### src/rtl/fast_cmd_word_aligner_if.sv
// Fast-command aligner bus: serial input side and recovered-word side.
// The aligner itself is the slave; the bit-stream source is the master.
interface fast_cmd_word_aligner_if #(
  parameter int WORD_W   = 8,
  parameter int ERRCNT_W = 8
);
  logic                fc;
  logic                realign;
  logic                aligned;
  logic [WORD_W-1:0]   fcd;
  logic                fcdValid;
  logic                invalidCmd;
  logic [3:0]          slipCnt;
  logic [ERRCNT_W-1:0] errCnt;

  modport master (
    output fc, realign,
    input  aligned, fcd, fcdValid,
    input  invalidCmd, slipCnt, errCnt
  );

  modport slave (
    input  fc, realign,
    output aligned, fcd, fcdValid,
    output invalidCmd, slipCnt, errCnt
  );
endinterface

### src/rtl/fast_cmd_word_aligner.sv
// Serial fast-command word aligner: slips one bit at a time until
// IDLE_WORD repeats LOCK_THR times, then frames and checks balanced words.
module fast_cmd_word_aligner #(
  parameter int                WORD_W     = 8,
  parameter logic [WORD_W-1:0] IDLE_WORD  = 8'hF0,
  parameter int                LOCK_THR   = 4,
  parameter int                UNLOCK_THR = 3,
  parameter int                ERRCNT_W   = 8
) (
  input  logic                     clk320,
  input  logic                     rstn,
  fast_cmd_word_aligner_if.slave   bus
);

  localparam int PH_W = $clog2(WORD_W);
  localparam logic [PH_W-1:0] PH_LAST = PH_W'(WORD_W - 1);

  localparam logic [0:0] S_SEARCH = 1'b0;
  localparam logic [0:0] S_LOCKED = 1'b1;

  logic [0:0]          r_state;
  logic [PH_W-1:0]     r_ph;
  logic [WORD_W-2:0]   r_sr;
  logic [3:0]          r_good;
  logic [3:0]          r_bad;
  logic [3:0]          r_slip;
  logic [ERRCNT_W-1:0] r_err;
  logic [WORD_W-1:0]   r_fcd;
  logic                r_fcd_vld;
  logic                r_inv;

  logic [WORD_W-1:0]   w_word;
  logic                w_bnd;
  logic                w_idle;
  logic                w_valid;
  logic                w_srch;
  logic [3:0]          w_good_nxt;
  logic [3:0]          w_bad_nxt;
  logic                w_lock_hit;
  logic                w_unlock_hit;

  function automatic logic f_balanced(
    input logic [WORD_W-1:0] w
  );
    int unsigned n;
    n = 0;
    for (int i = 0; i < WORD_W; i++)
      n += 32'(w[i]);
    return n == WORD_W / 2;
  endfunction

  assign w_word       = {r_sr, bus.fc};
  assign w_bnd        = (r_ph == PH_LAST);
  assign w_idle       = (w_word == IDLE_WORD);
  assign w_valid      = f_balanced(w_word);
  assign w_srch       = (r_state == S_SEARCH);
  assign w_good_nxt   = r_good + 4'd1;
  assign w_bad_nxt    = r_bad + 4'd1;
  assign w_lock_hit   = (w_good_nxt == 4'(LOCK_THR));
  assign w_unlock_hit = (w_bad_nxt == 4'(UNLOCK_THR));

  always_ff @(posedge clk320 or negedge rstn) begin
    if (!rstn) begin
      r_state   <= S_SEARCH;
      r_ph      <= '0;
      r_sr      <= '0;
      r_good    <= '0;
      r_bad     <= '0;
      r_slip    <= '0;
      r_err     <= '0;
      r_fcd     <= '0;
      r_fcd_vld <= 1'b0;
      r_inv     <= 1'b0;
    end else begin
      r_sr      <= {r_sr[WORD_W-3:0], bus.fc};
      r_fcd_vld <= 1'b0;
      r_inv     <= 1'b0;
      if (bus.realign) begin
        r_state <= S_SEARCH;
        r_ph    <= '0;
        r_good  <= '0;
        r_bad   <= '0;
        r_slip  <= '0;
        r_err   <= '0;
      end else begin
        unique case (1'b1)
          !w_bnd: begin
            r_ph <= r_ph + 1'b1;
          end
          w_bnd && w_srch && w_idle: begin
            r_ph <= '0;
            if (w_lock_hit) begin
              r_state <= S_LOCKED;
              r_good  <= '0;
            end else begin
              r_good  <= w_good_nxt;
            end
          end
          // ph held at the boundary: next bit is tried as a new word end
          w_bnd && w_srch && !w_idle: begin
            r_good <= '0;
            if (r_slip != 4'hF)
              r_slip <= r_slip + 4'd1;
          end
          w_bnd && !w_srch: begin
            r_ph      <= '0;
            r_fcd     <= w_word;
            r_fcd_vld <= 1'b1;
            if (!w_valid) begin
              r_inv <= 1'b1;
              if (r_err != '1)
                r_err <= r_err + ERRCNT_W'(1);
              if (w_unlock_hit) begin
                r_state <= S_SEARCH;
                r_bad   <= '0;
                r_good  <= '0;
                r_slip  <= '0;
              end else begin
                r_bad   <= w_bad_nxt;
              end
            end else begin
              r_bad <= '0;
            end
          end
        endcase
      end
    end
  end

  assign bus.aligned    = (r_state == S_LOCKED);
  assign bus.fcd        = r_fcd;
  assign bus.fcdValid   = r_fcd_vld;
  assign bus.invalidCmd = r_inv;
  assign bus.slipCnt    = r_slip;
  assign bus.errCnt     = r_err;

endmodule

### src/flat_wrapper.sv
// flat-port wrapper written by rule: the top's interface ports become plain ports
module fast_cmd_word_aligner_flat 
#(
  parameter int                WORD_W     = 8,
  parameter logic [WORD_W-1:0] IDLE_WORD  = 8'hF0,
  parameter int                LOCK_THR   = 4,
  parameter int                UNLOCK_THR = 3,
  parameter int                ERRCNT_W   = 8
)
  (clk320, rstn, bus_fc, bus_realign, bus_aligned, bus_fcd, bus_fcdValid, bus_invalidCmd, bus_slipCnt, bus_errCnt);
  fast_cmd_word_aligner_if #(.WORD_W(WORD_W), .ERRCNT_W(ERRCNT_W)) bus_i ();
  input  logic clk320;
  input  logic rstn;
  input wire logic [$bits(bus_i.fc)-1:0] bus_fc;
  input wire logic [$bits(bus_i.realign)-1:0] bus_realign;
  output wire logic [$bits(bus_i.aligned)-1:0] bus_aligned;
  output wire logic [$bits(bus_i.fcd)-1:0] bus_fcd;
  output wire logic [$bits(bus_i.fcdValid)-1:0] bus_fcdValid;
  output wire logic [$bits(bus_i.invalidCmd)-1:0] bus_invalidCmd;
  output wire logic [$bits(bus_i.slipCnt)-1:0] bus_slipCnt;
  output wire logic [$bits(bus_i.errCnt)-1:0] bus_errCnt;
  assign bus_i.fc = bus_fc;
  assign bus_i.realign = bus_realign;
  assign bus_aligned = bus_i.aligned;
  assign bus_fcd = bus_i.fcd;
  assign bus_fcdValid = bus_i.fcdValid;
  assign bus_invalidCmd = bus_i.invalidCmd;
  assign bus_slipCnt = bus_i.slipCnt;
  assign bus_errCnt = bus_i.errCnt;
  fast_cmd_word_aligner #(.WORD_W(WORD_W), .IDLE_WORD(IDLE_WORD), .LOCK_THR(LOCK_THR), .UNLOCK_THR(UNLOCK_THR), .ERRCNT_W(ERRCNT_W)) u_core (.clk320(clk320), .rstn(rstn), .bus(bus_i));
endmodule
### config.mk
export PLATFORM = ihp-sg13g2
export DESIGN_NAME = fast_cmd_word_aligner_flat
export DESIGN_NICKNAME = d
export VERILOG_FILES = /design/src/rtl/fast_cmd_word_aligner_if.sv /design/src/rtl/fast_cmd_word_aligner.sv /design/src/flat_wrapper.sv
export SDC_FILE = /design/constraint.sdc
export NUM_CORES = 1
export LEC_CHECK = 0
export ABC_AREA = 0
export BUFFER_PORTS_ARGS = -buffer_cell sg13g2_buf_1
export CAP_MARGIN = 20
export CORE_MARGIN = 35
export CORE_UTILIZATION = 51
export DETAILED_ROUTE_END_ITERATION = 10
export GPL_ROUTABILITY_DRIVEN = 0
export PLACE_DENSITY = 0.76
export SLEW_MARGIN = 0
export SYNTH_ARGS = -nofsm -noshare
export SYNTH_HDL_FRONTEND = slang
export SYNTH_SLANG_ARGS = --single-unit
### constraint.sdc
create_clock -name clk320 -period 1.53 [get_ports clk320]
set_input_delay 0.459 -clock clk320 [delete_from_list [all_inputs] [get_ports clk320]]
set_output_delay 0.459 -clock clk320 [all_outputs]
set_load 0.005 [all_outputs]
* Word level (Yosys, flattened, before mapping)
Cells that the tools add are included.
** Word-level totals
- Output and inout port bits :: 23
- Register bits after elaboration :: 41
- Logic and storage cells :: 82
- Bits of input ports :: 4
** Cells by class
- Bitwise operators :: 2
- $add $sub $neg :: 12
- Reductions and logical operators :: 18
- Equal/unequal tests :: 12
- Muxes and demuxes :: 28
** Operators by type and width (count)
- adder 32 x 1 -> 32 bit :: 6
- two-way mux 4 bit :: 10
- equality test 32 x 3 -> 1 bit, second input constant :: 1
- two-way mux 8 bit :: 4
- adder 4 x 1 -> 4 bit, second input constant :: 3
- one-hot mux 4 bit (3 select lines) :: 1
- two-way mux 1 bit :: 9
- nonzero test 3 bit :: 3
- adder 8 x 1 -> 8 bit, second input constant :: 1
- equality test 8 bit, second input constant :: 1
- != test 8 bit, second input constant :: 1
- one-hot mux 4 bit (2 select lines) :: 1
- AND reduction 4 bit :: 2
- != test 3 x 2 -> 1 bit, second input constant :: 2
- != test 3 bit, second input constant :: 2
- one-hot mux 3 bit (2 select lines) :: 1
- AND reduction 3 bit :: 2
- equality test 4 x 2 -> 1 bit, second input constant :: 1
- equality test 4 x 3 -> 1 bit, second input constant :: 1
- logical AND 1 bit :: 4
- != test 4 bit, second input constant :: 1
- nonzero test 2 bit :: 2
- nonzero test 4 bit :: 1
- adder 3 x 1 -> 3 bit, second input constant :: 1
- 9 further kinds :: 11

* Depth between registers and ports, before layout
Gate-level depths: netlist (run 1).
- Word-level depth :: 11
- Gate-level depth with buffers :: 8
- Depth with buffers taken out :: 7

* Worst setup path after synthesis (run 1)
No wires, ideal clock.
- Kind :: input-to-reg
- Start point :: input bus_fc
- End point :: register u_core.r_bad[0]
- Arrival :: 1.469 ns
- Cell stages on the path :: 8
- Setup slack :: -0.065 ns
- Setup time :: 0.126 ns
- Path buffers :: 1
- Required time :: 1.404 ns
- Cells stage by stage :: xnor2_1 xnor2_1 mux2_1 nand4_1 a21oi_2 buf_8 or4_2 a21oi_1
** Between the ends
- Word-level cells in the longest chain between the ends :: 11
** RTL lines
- start, declared :: line flat_wrapper.sv:14 : input wire logic [$bits(bus_i.fc)-1:0] bus_fc;
- adder 1 x 1 -> 2 bit :: line fast_cmd_word_aligner.sv:48 : n += 32'(w[i]);
- adder 32 x 1 -> 32 bit (6 in series) :: line fast_cmd_word_aligner.sv:48
- equality test 32 x 3 -> 1 bit :: line fast_cmd_word_aligner.sv:49 : return n == WORD_W / 2;
- two-way mux 4 bit :: line fast_cmd_word_aligner.sv:109 : if (!w_valid) begin
- two-way mux 4 bit :: line fast_cmd_word_aligner.sv:86 : unique case (1'b1)
- two-way mux 4 bit :: line fast_cmd_word_aligner.sv:78 : if (bus.realign) begin
- end signal, assigned :: line fast_cmd_word_aligner.sv:119 : r_bad <= w_bad_nxt;
- end, declared :: line fast_cmd_word_aligner.sv:25 : logic [3:0] r_bad;
No other way between the ends. The select of a mux whose other input is x is not followed.
A chain may end at the register's enable or synchronous reset.

* Worst setup path in the final report (run 1)
- Start point :: input bus_fc
- End point :: register u_core.r_err[6], in the netlist u_core.bus.errCnt[6]
** Between the ends
- Word-level cells in the longest chain between the ends :: 10
** RTL lines
- adder 1 x 1 -> 2 bit :: line fast_cmd_word_aligner.sv:48
- adder 32 x 1 -> 32 bit (6 in series) :: line fast_cmd_word_aligner.sv:48
- equality test 32 x 3 -> 1 bit :: line fast_cmd_word_aligner.sv:49
- != test 2 bit (no line)
- AND reduction 3 bit (no line)
- end signal, assigned :: line fast_cmd_word_aligner.sv:112 : r_err <= r_err + ERRCNT_W'(1);
- end, declared :: line fast_cmd_word_aligner.sv:27 : logic [ERRCNT_W-1:0] r_err;
No other way between the ends.

==> qor.txt, run 1 <==
outcome - finished, final reports clean
drt initial violations - 135
initial antenna violation count - 0
leakage power total - 0.1880 uW
Final Routed Wirelength - 7020 um
worst reg2reg path startpoint - u_core.r_sr[1]
Syn Nets - 228
FMAX - 0.6757 GHz
Site Rows - 22
largest net degree at the start of global routing - 9
Vias - 1825
chip height - 157.2 um
Setup-failing EPs final - 0
# diodes - 0
CTS tree - done
final period utilization - 0.9673
initial core utilization - 0.5362
I/O Buffers - 26
Top FF cell, synth - dfrbpq_1
Top Metal Used - Metal4
clock period minus worst slack - 1.480 ns
placed cell area - 4271 um^2
final hold vios - 0
skew final - 0.004367 ns
Pre-antenna DRT Iters - 4
# clock sinks - 41
Tot Pwr - 2136 uW
Worst-Skew Late Latency - 0.23 ns
max-cap violation count - 0
crit start category - input port
relative slew slack - 0.8823
#FFs+latches synth - 41
Clock Root Buffer - buf_4
vias per inst - 6.207
Cell Area, Synth - 3874 um^2
crit-path cells - buf_8, xnor2_1, xnor2_1, mux2_1, nand4_1, a21oi_2, buf_8, nor4_2, mux2_1
H-Tree Depth - 3
vias in the first global route - 1738
critical path's largest stage delay - 0.20 ns
Seq/Total Area, Yosys - 0.5185
DR DRC count - 0
GRT Overall Usage - 0.03906
worst slew pin tran - 0.2950 ns
Worst EP required - 1.64 ns
share of layout cells above drive strength 1 - 0.1190
Detailed Place HPWL - 5374 um
Detail Route Antenna Nets - 0
Syn Inst Count - 224
hold slack - 0.2527 ns
Design Area, Final - 4549 um^2
CP Capture Type - register
Fillers - 370
Reg area - 2014 um^2
crit-path max FO - 8
VDD IR max - 3818 uV
Metal3 WL - 3135 um
clock transition at the registers of the reported paths - 0.05 ns
Worst Setup Path Type - input port to register
max-fanout violation count - 0
YS warnings - 1
Congestion Overflow GR - 0
Crit. Startpoint - bus_fc
Well Taps - 0
clock tree buffer depth - 2
Die X - 157.2 um
io pins - 27
arrival time worst endpoint - 1.59 ns
Pwr Density - 469.5 nW/um^2
routed wl Metal4 - 180 um
critical path's slowest cell - mux2_1
hold wc startpoint - u_core.r_sr[0]
Final #Nets - 293
die area - 24700 um^2
final core occ - 0.6296
first-pass GRT wire length - 10860 um
WL/cell - 23.88 um
wire length on Metal2 - 3704 um
Netlist cell types - 33
Core Footprint - 7225 um^2
Multi-input gate area - 1805 um^2
Max Slew Vio Count - 0
CTS Buf Count - 9
worst hold path class - register to register
Area Overhead vs Synth - 17.42%
Avg Cell Area, Syn - 17.29 um^2
## worst max-delay path, delay by kind of cell
kind	cells	cell delay, ns
and+or+nand+nor	2	0.22
buffers and inverters	2	0.17
xor gates and xnor gates	2	0.26
muxes	2	0.39
AOI/OAI and AO/OA	1	0.09
## power breakdown
group	internal [uW]	total, uW	switching [uW]
Clock	230	481	251
Combinational	77.9	177	98.6
Sequential	1460	1480	16.0
## cell usage after synthesis, types with 3 or more instances
cell	count	area, um^2
dfrbpq_1	41	2009
nand2_1	20	145.2
nor2_1	20	145.2
a21oi_1	19	172.4
o21ai_1	17	154.2
mux2_1	15	272.2
inv_1	11	59.88
nor4_1	10	108.9
and2_1	9	81.65
nor2b_1	9	81.65
nand3_1	6	54.43
xnor2_1	6	87.09
nor3_1	5	45.36
nand4_1	4	43.55
buf_1	3	21.77
nand2b_1	3	27.22
or3_1	3	38.10
## sequential cells by signal (all words and copies together) (netlist names)
signal / cells
u_core.bus.slipCnt: 4
u_core.bus.aligned: 1
u_core.bus.invalidCmd: 1
u_core.bus.errCnt: 8
u_core.r_ph: 3
u_core.r_sr: 7
u_core.r_bad: 4
u_core.bus.fcd: 8
u_core.r_good: 4
u_core.bus.fcdValid: 1
## worst paths after layout
kind	endpoint	slack (ns)	cells past startpoint
hold reg to reg	u_core.r_sr[1]	0.25	0
setup reg to reg	u_core.bus.errCnt[6]	0.08	8
hold / removal	u_core.r_sr[1]	0.25	0
min in group asynchronous	u_core.r_sr[0]	0.60	1
max in group asynchronous	u_core.r_sr[6]	0.66	2
setup / recovery	u_core.bus.errCnt[6]	0.05	9
## stage by stage
stage                     setup TNS (ns)  setup WS, ns  cells
after floorplan                  -0.4839      -0.05484    224
after global placement            -3.256       -0.2021    277
after detailed placement          -4.417       -0.2999    277
after CTS                      -0.002507     -0.001910    293
after global routing            -0.02082      -0.01045    294
final                                  0       0.05006    294
## layer usage
metal,up-vias,GRT usage
Metal5,-,0
Metal4,0,0
Metal3,37,0.06114
Metal2,838,0.09905
Metal1,950,-
## what timing repair did
| item | 4_1_cts | 5_1_grt |
|---|---|---|
| resized for setup | 3 | 11 |
| setup endpoints to repair | 5 | 18 |
| pin swaps | 1 | 5 |
| hold endpoints to repair | 0 | 0 |
| setup buffers | 0 | 1 |
| hold buffers | 0 | 0 |
## cell type report
| type | count | area share |
|---|---|---|
| clock inverter | 7 | 0.008377 |
| sequential | 41 | 0.4428 |
| inverter | 11 | 0.01316 |
| timing repair buffer | 60 | 0.1101 |
| clock buffer | 9 | 0.02872 |
| multi-input combinational | 166 | 0.3969 |
## layout by cell type, fill, tap and decap left out, types with 6 or more instances in the layout
cell      netlist  layout
xnor2_1         6       6
buf_4           0      11
o21ai_1        17      17
inv_1          11      18
nor2b_1         9       9
nand2_1        20      20
a21oi_1        19      18
dfrbpq_1       41      38
nand3_1         6       6
nor4_2          0       6
and2_1          9       9
buf_1           3      54
mux2_1         15      15
nor2_1         20      19
## logic make-up (layout without fill, tap and decap cells)
family / count (synthesis) / in the layout / synth area share
buf+inv: 17 / 87 / 0.03466
flops: 41 / 41 / 0.5185
simple gates: 103 / 103 / 0.2468
mux: 16 / 16 / 0.07541
compound gates: 39 / 39 / 0.09460
xor+xnor: 8 / 8 / 0.02998
No activity file was read; power rests on OpenSTA's default activity.
==> run 2: changes to the inputs <==
Settings changed: BUFFER_PORTS_ARGS -buffer_cell sg13g2_buf_1 to unset, DONT_BUFFER_PORTS set to 1, PLACE_DENSITY 0.76 to 0.72.
==> run 2 against run 1 <==
Via count fell by 13%. Maximum frequency grew 4.4%. Critical path depth shrank 1. Sequential share of layout area rose by 4.2 points. Clock power barely moved. Highest routed layer unchanged.
==> qor.txt, run 2 (same netlist as run 1, synthesis figures left out) <==
outcome - finished, final reports clean
Worst EP required - 1.65 ns (about the same)
GRT Overall Usage - 0.03523 (-0.003825)
FF-to-FF path depth - 8 (unchanged)
VDD IR max - 5106 uV (+34%)
Die X - 157.2 um (unchanged)
H-Tree Depth - 3 (unchanged)
relative slew slack - 0.8872 (+0.004867)
CTS resizes - 0 (-3)
final period utilization - 0.9266 (-0.04068)
placed cell area - 3952 um^2 (-7.5%)
Max Slew Vio Count - 0 (unchanged)
I/O Buffers - 0 (-100%)
Vias - 1583 (-13%)
Congestion Overflow GR - 0 (unchanged)
die area - 24700 um^2 (unchanged)
CTS tree - done
CP Capture Type - register
leakage power total - 0.2108 uW (+12%)
initial core utilization - 0.5362 (unchanged)
first-pass GRT wire length - 9640 um (-11%)
Pwr Density - 502.7 nW/um^2 (+7.1%)
max-cap violation count - 0 (unchanged)
Well Taps - 0 (unchanged)
most frequent cells in the layout - dfrbpq_1, nand2_1, nor2_1
Final #Nets - 249 (-15%)
worst hold path class - register to register
cts hold-fix bufs - 0 (unchanged)
hold slack - 0.2556 ns (+0.002966 ns)
skew final - 0.004849 ns (+0.0004816 ns)
WL/cell - 24.97 um (+4.6%)
Crit. Startpoint - u_core.r_sr[3]
io pins - 27 (unchanged)
worst reg2reg path startpoint - u_core.r_sr[3]
most common cell after layout, fill and taps aside - dfrbpq_1
Detail Route Antenna Nets - 0 (unchanged)
share of layout cells above drive strength 1 - 0.1160 (-0.003048)
worst slew pin tran - 0.2828 ns (-0.01220 ns)
setup TNS - 0 ns (unchanged)
Worst Setup Path Type - register to register
vias per inst - 6.332 (+2.0%)
vias in the first global route - 1506 (-13%)
crit-path max FO - 8 (unchanged)
# clock sinks - 41 (unchanged)
max-fanout violation count - 0 (unchanged)
Worst-Skew Late Latency - 0.23 ns (about the same)
Fillers - 376 (+1.6%)
pre-CTS WS - -0.1074 ns (+0.1925 ns)
Core Footprint - 7225 um^2 (unchanged)
arrival time worst endpoint - 1.54 ns (-0.05 ns)
Detailed Place HPWL - 4694 um (-13%)
largest net degree at the start of global routing - 42 (+33)
chip height - 157.2 um (unchanged)
final hold vios - 0 (unchanged)
timing endpoint of the critical path - u_core.bus.errCnt[3]
CTS Buf Count - 9 (unchanged)
drt initial violations - 84 (-38%)
clock transition at the registers of the reported paths - 0.05 ns (about the same)
Setup WS post-layout - 0.1123 ns (+0.06223 ns)
clock tree buffer depth - 2 (unchanged)
flop2flop setup slack - 0.11 ns (+0.03 ns)
Pre-antenna DRT Iters - 4 (unchanged)
Clock Root Buffer - buf_4
Area Overhead vs Synth - 7.354%
crit start category - register
clock period minus worst slack - 1.418 ns (-0.06223 ns)
Site Rows - 22 (unchanged)
# diodes - 0 (unchanged)
RR Endpoint - u_core.bus.errCnt[3]
Design Area, Final - 4159 um^2 (-8.6%)
FMAX - 0.7054 GHz (+4.4%)
DR DRC count - 0 (unchanged)
initial antenna violation count - 0 (unchanged)
Final Routed Wirelength - 6243 um (-11%)
post-CTS setup buffers - 0 (unchanged)
Setup-failing EPs final - 0 (unchanged)
==> run 2: changes by cell type in the layout (fill, tap and decap cells not counted), sizes merged <==
cell,delta
buf,-44
==> run 2: how the worst min path moves through the flow <==
stage	slack [ns]	startpoint	end	cells past startpoint
final	0.26	u_core.r_sr[2]	u_core.r_sr[3]	0
after detailed placement	0.25	u_core.r_sr[2]	u_core.r_sr[3]	0
after global routing	0.23	bus_fc	u_core.r_sr[0]	0
after global placement	0.24	u_core.r_sr[4]	u_core.r_sr[5]	0
after floorplan	0.23	u_core.r_sr[4]	u_core.r_sr[5]	0
after CTS	0.25	bus_fc	u_core.r_sr[0]	0
==> run 2: critical path, cell delays in order, from the launching register on <==
cell      delay [ns]
dfrbpq_2        0.23
xnor2_1         0.11
xnor2_1         0.16
mux2_1          0.19
nand4_1         0.07
a21oi_2         0.08
buf_8           0.09
nor4_1          0.18
mux2_1          0.20
==> run 2: area by class of cell <==
type / count / area [um^2] / share of cell area
Clock buffer: 9 / 130.6 / 0.03141
Clock inverter: 7 / 38.10 / 0.009162
Timing Repair Buffer: 16 / 152.4 / 0.03665
Inverter: 11 / 59.88 / 0.01440
Multi-Input combinational cell: 166 / 1764 / 0.4241
Sequential cell: 41 / 2014 / 0.4843
==> run 2: where the power goes <==
group	total, uW	switching, uW	internal [uW]
clock network	478	249	230
logic	133	67.9	65.4
registers	1480	16.0	1460
total	2090	332	1760
==> run 2: through the flow <==
stage / util / total power [uW] / cells
after floorplan: - / 1589 / 224
after global placement: 0.5470 / 1624 / 234
after detailed placement: 0.5470 / 1625 / 234
after CTS: 0.5703 / 2098 / 250
after global routing: 0.5756 / 2162 / 250
final: 0.5756 / 2091 / 250
==> run 2: layer usage <==
metal / wire [um] / track usage / vias to the layer above / part of all wire
Metal1: - / - / 863 / -
Metal3: 2817 / 0.05639 / 16 / 0.45
Metal2: 3352 / 0.08779 / 704 / 0.54
Metal5: 0 / 0 / - / 0
Metal4: 73 / 0 / 0 / 0.012
==> run 3: changes to the inputs <==
Settings changed: GPL_TIMING_DRIVEN set to 0.
==> run 3 against run 2 <==
Hold slack better by 0.0023 ns. Clock skew is 0.00057 ns higher. Count of clock-buffer cells in the layout stayed put. First-iteration DRC count is 11% lower. Combinational power is 9.8% higher. Sequential power hardly changed. Final cell count is 2.0% higher. Routed wire length is 8.1% higher. Via count is 4.3% higher. Critical path type unchanged. Critical endpoint is now u_core.bus.errCnt[1]. Highest routed layer unchanged.
==> qor.txt, run 3 (same netlist as run 1, synthesis figures left out) <==
max-fanout violation count - 0 (unchanged)
chip height - 157.2 um (unchanged)
most frequent cells in the layout - dfrbpq_1, nor2_1, nand2_1, inv_1, a21oi_1
final hold vios - 0 (unchanged)
FMAX - 0.6945 GHz (-1.5%)
clock transition at the registers of the reported paths - 0.05 ns (about the same)
grt Metal4 use - 0 (unchanged)
Clock Power Share - 0.229 (about the same)
clock tree buffer depth - 2 (unchanged)
Worst Setup Path Type - register to register
DR DRC count - 0 (unchanged)
vias per inst - 6.475 (+2.3%)
gr busiest metal - Metal2
share of power burned in registers - 0.702 (-0.005)
Clock Root Buffer - buf_4
relative slew slack - 0.8801 (-0.007153)
final period utilization - 0.9411 (+0.01451)
Logic pwr share - 0.069 (+0.005)
worst slew pin tran - 0.3007 ns (+0.01794 ns)
Area Overhead vs Synth - 10.40%
Fillers - 381 (+1.3%)
share of layout cells above drive strength 1 - 0.1569 (+0.04086)
crit-path max FO - 8 (unchanged)
Well Taps - 0 (unchanged)
final core occ - 0.5919 (+0.01632)
worst hold path class - register to register
Congestion Overflow GR - 0 (unchanged)
NetSw - 346.2 uW (+4.1%)
H-Tree Depth - 3 (unchanged)
Worst-Skew Late Latency - 0.22 ns (about the same)
Die X - 157.2 um (unchanged)
leakage power total - 0.2014 uW (-4.5%)
Switching Fraction - 0.1643 (+0.005316)
Max Slew Vio Count - 0 (unchanged)
Pint - 1760 uW (+0.14%)
clock period minus worst slack - 1.440 ns (+0.02220 ns)
Pwr Density - 492.6 nW/um^2 (-2.0%)
skew final - 0.005420 ns (+0.0005712 ns)
CTS Buf Count - 9 (unchanged)
io pins - 27 (unchanged)
Worst EP required - 1.64 ns (about the same)
most common cell after layout, fill and taps aside - dfrbpq_1
largest net degree at the start of global routing - 42 (unchanged)
Setup-failing EPs final - 0 (unchanged)
Pre-antenna DRT Iters - 6 (+2)
Metal2 usage - 0.09069 (+0.002908)
Vias - 1651 (+4.3%)
Site Rows - 22 (unchanged)
VDD IR max - 4607 uV (-9.8%)
Detail Route Antenna Nets - 0 (unchanged)
first-pass GRT wire length - 10400 um (+7.9%)
arrival time worst endpoint - 1.55 ns (about the same)
# diodes - 0 (unchanged)
GRT Overall Usage - 0.03725 (+0.002013)
Tot Pwr - 2107 uW (+0.78%)
outcome - finished, final reports clean
CP Capture Type - register
max-cap violation count - 0 (unchanged)
initial core utilization - 0.5362 (unchanged)
Final #Nets - 254 (+2.0%)
vias in the first global route - 1611 (+7.0%)
die area - 24700 um^2 (unchanged)
Detailed Place HPWL - 4864 um (+3.6%)
I/O Buffers - 0 (unchanged)
initial antenna violation count - 0 (unchanged)
drt initial violations - 75 (-11%)
crit start category - register
Final Routed Wirelength - 6746 um (+8.1%)
CTS tree - done
Metal3 GRT Util - 0.06129 (+0.004891)
WL/cell - 26.45 um (+5.9%)
cts hold-fix bufs - 0 (unchanged)
RSZ-0062 raised after global routing - no
Core Footprint - 7225 um^2 (unchanged)
# clock sinks - 41 (unchanged)
run 3: cell types whose count changed in the layout (fill, tap and decap cells not counted), moves of 2 or more:
cell,delta
nand2_2,+2
buf_4,+3
nand2_1,-2
nor4_1,-5
nor4_2,+5
run 3: metal layers:
| metal | routed length, um | part of all wire | vias up |
|---|---|---|---|
| Metal4 | 130 | 0.019 | 0 |
| Metal3 | 3000 | 0.44 | 29 |
| Metal5 | 0 | 0 | - |
| Metal1 | - | - | 875 |
| Metal2 | 3615 | 0.54 | 747 |
run 3: critical path: stages (launching register included):
cell and delay (ns):
dfrbpq_1 0.23, and3_2 0.20, nand2_2 0.09, buf_4 0.12, dlygate4sd1_1 0.19, buf_2 0.14, nor4_2 0.17, mux2_1 0.18
run 3: cell type report:
type                    instances  area [um^2]  share of cell area
plain buffers                   6        74.39             0.01739
multi-input cells             166         1823              0.4264
inverters                      11        59.88             0.01400
flip-flops and latches         41         2014              0.4709
repair buffers                 15        136.1             0.03182
clock inverters                 7        38.10            0.008910
clock buffers                   9        130.6             0.03055
run 3: per-stage QoR:
step	worst slack, ns	hold WS, ns	instances	cell area [um^2]	setup TNS, ns
2_1_floorplan	-0.05484	0.2251	224	3874	-0.4839
3_3_place_gp	-0.2055	0.2395	224	3874	-3.070
3_5_place_dp	-0.4078	0.2473	230	3917	-5.649
4_1_cts	-0.003584	0.2514	249	4155	-0.005274
5_1_grt	0.003031	0.2368	255	4277	0
6_report	0.09010	0.2579	255	4277	0
run 3: path summary, 6_finish.rpt:
check / to / slack (ns) / cells past startpoint / start
hold reg to reg: u_core.r_sr[5] / 0.26 / 0 / u_core.r_sr[4]
min in group asynchronous: u_core.bus.slipCnt[3] / 0.34 / 0 / rstn
setup reg to reg: u_core.bus.errCnt[1] / 0.09 / 7 / u_core.r_ph[1]
max in group asynchronous: u_core.bus.fcdValid / 1.16 / 0 / rstn
hold / removal: u_core.r_sr[5] / 0.26 / 0 / u_core.r_sr[4]
setup / recovery: u_core.bus.errCnt[1] / 0.09 / 7 / u_core.r_ph[1]
run 3: timing repair:
item	CTS	global route
setup endpoints to repair	21	21
pin swaps	2	2
resized for setup	10	13
setup buffers	3	6
hold endpoints to repair	0	0
run 3: power groups by stage:
stage	sequential [uW]	combinational (uW)	clock, uW
after CTS	1480	132	492
final	1480	146	482
after floorplan	1490	97.5	0
after global routing	1480	160	536
after detailed placement	1500	122	0
after global placement	1490	117	0
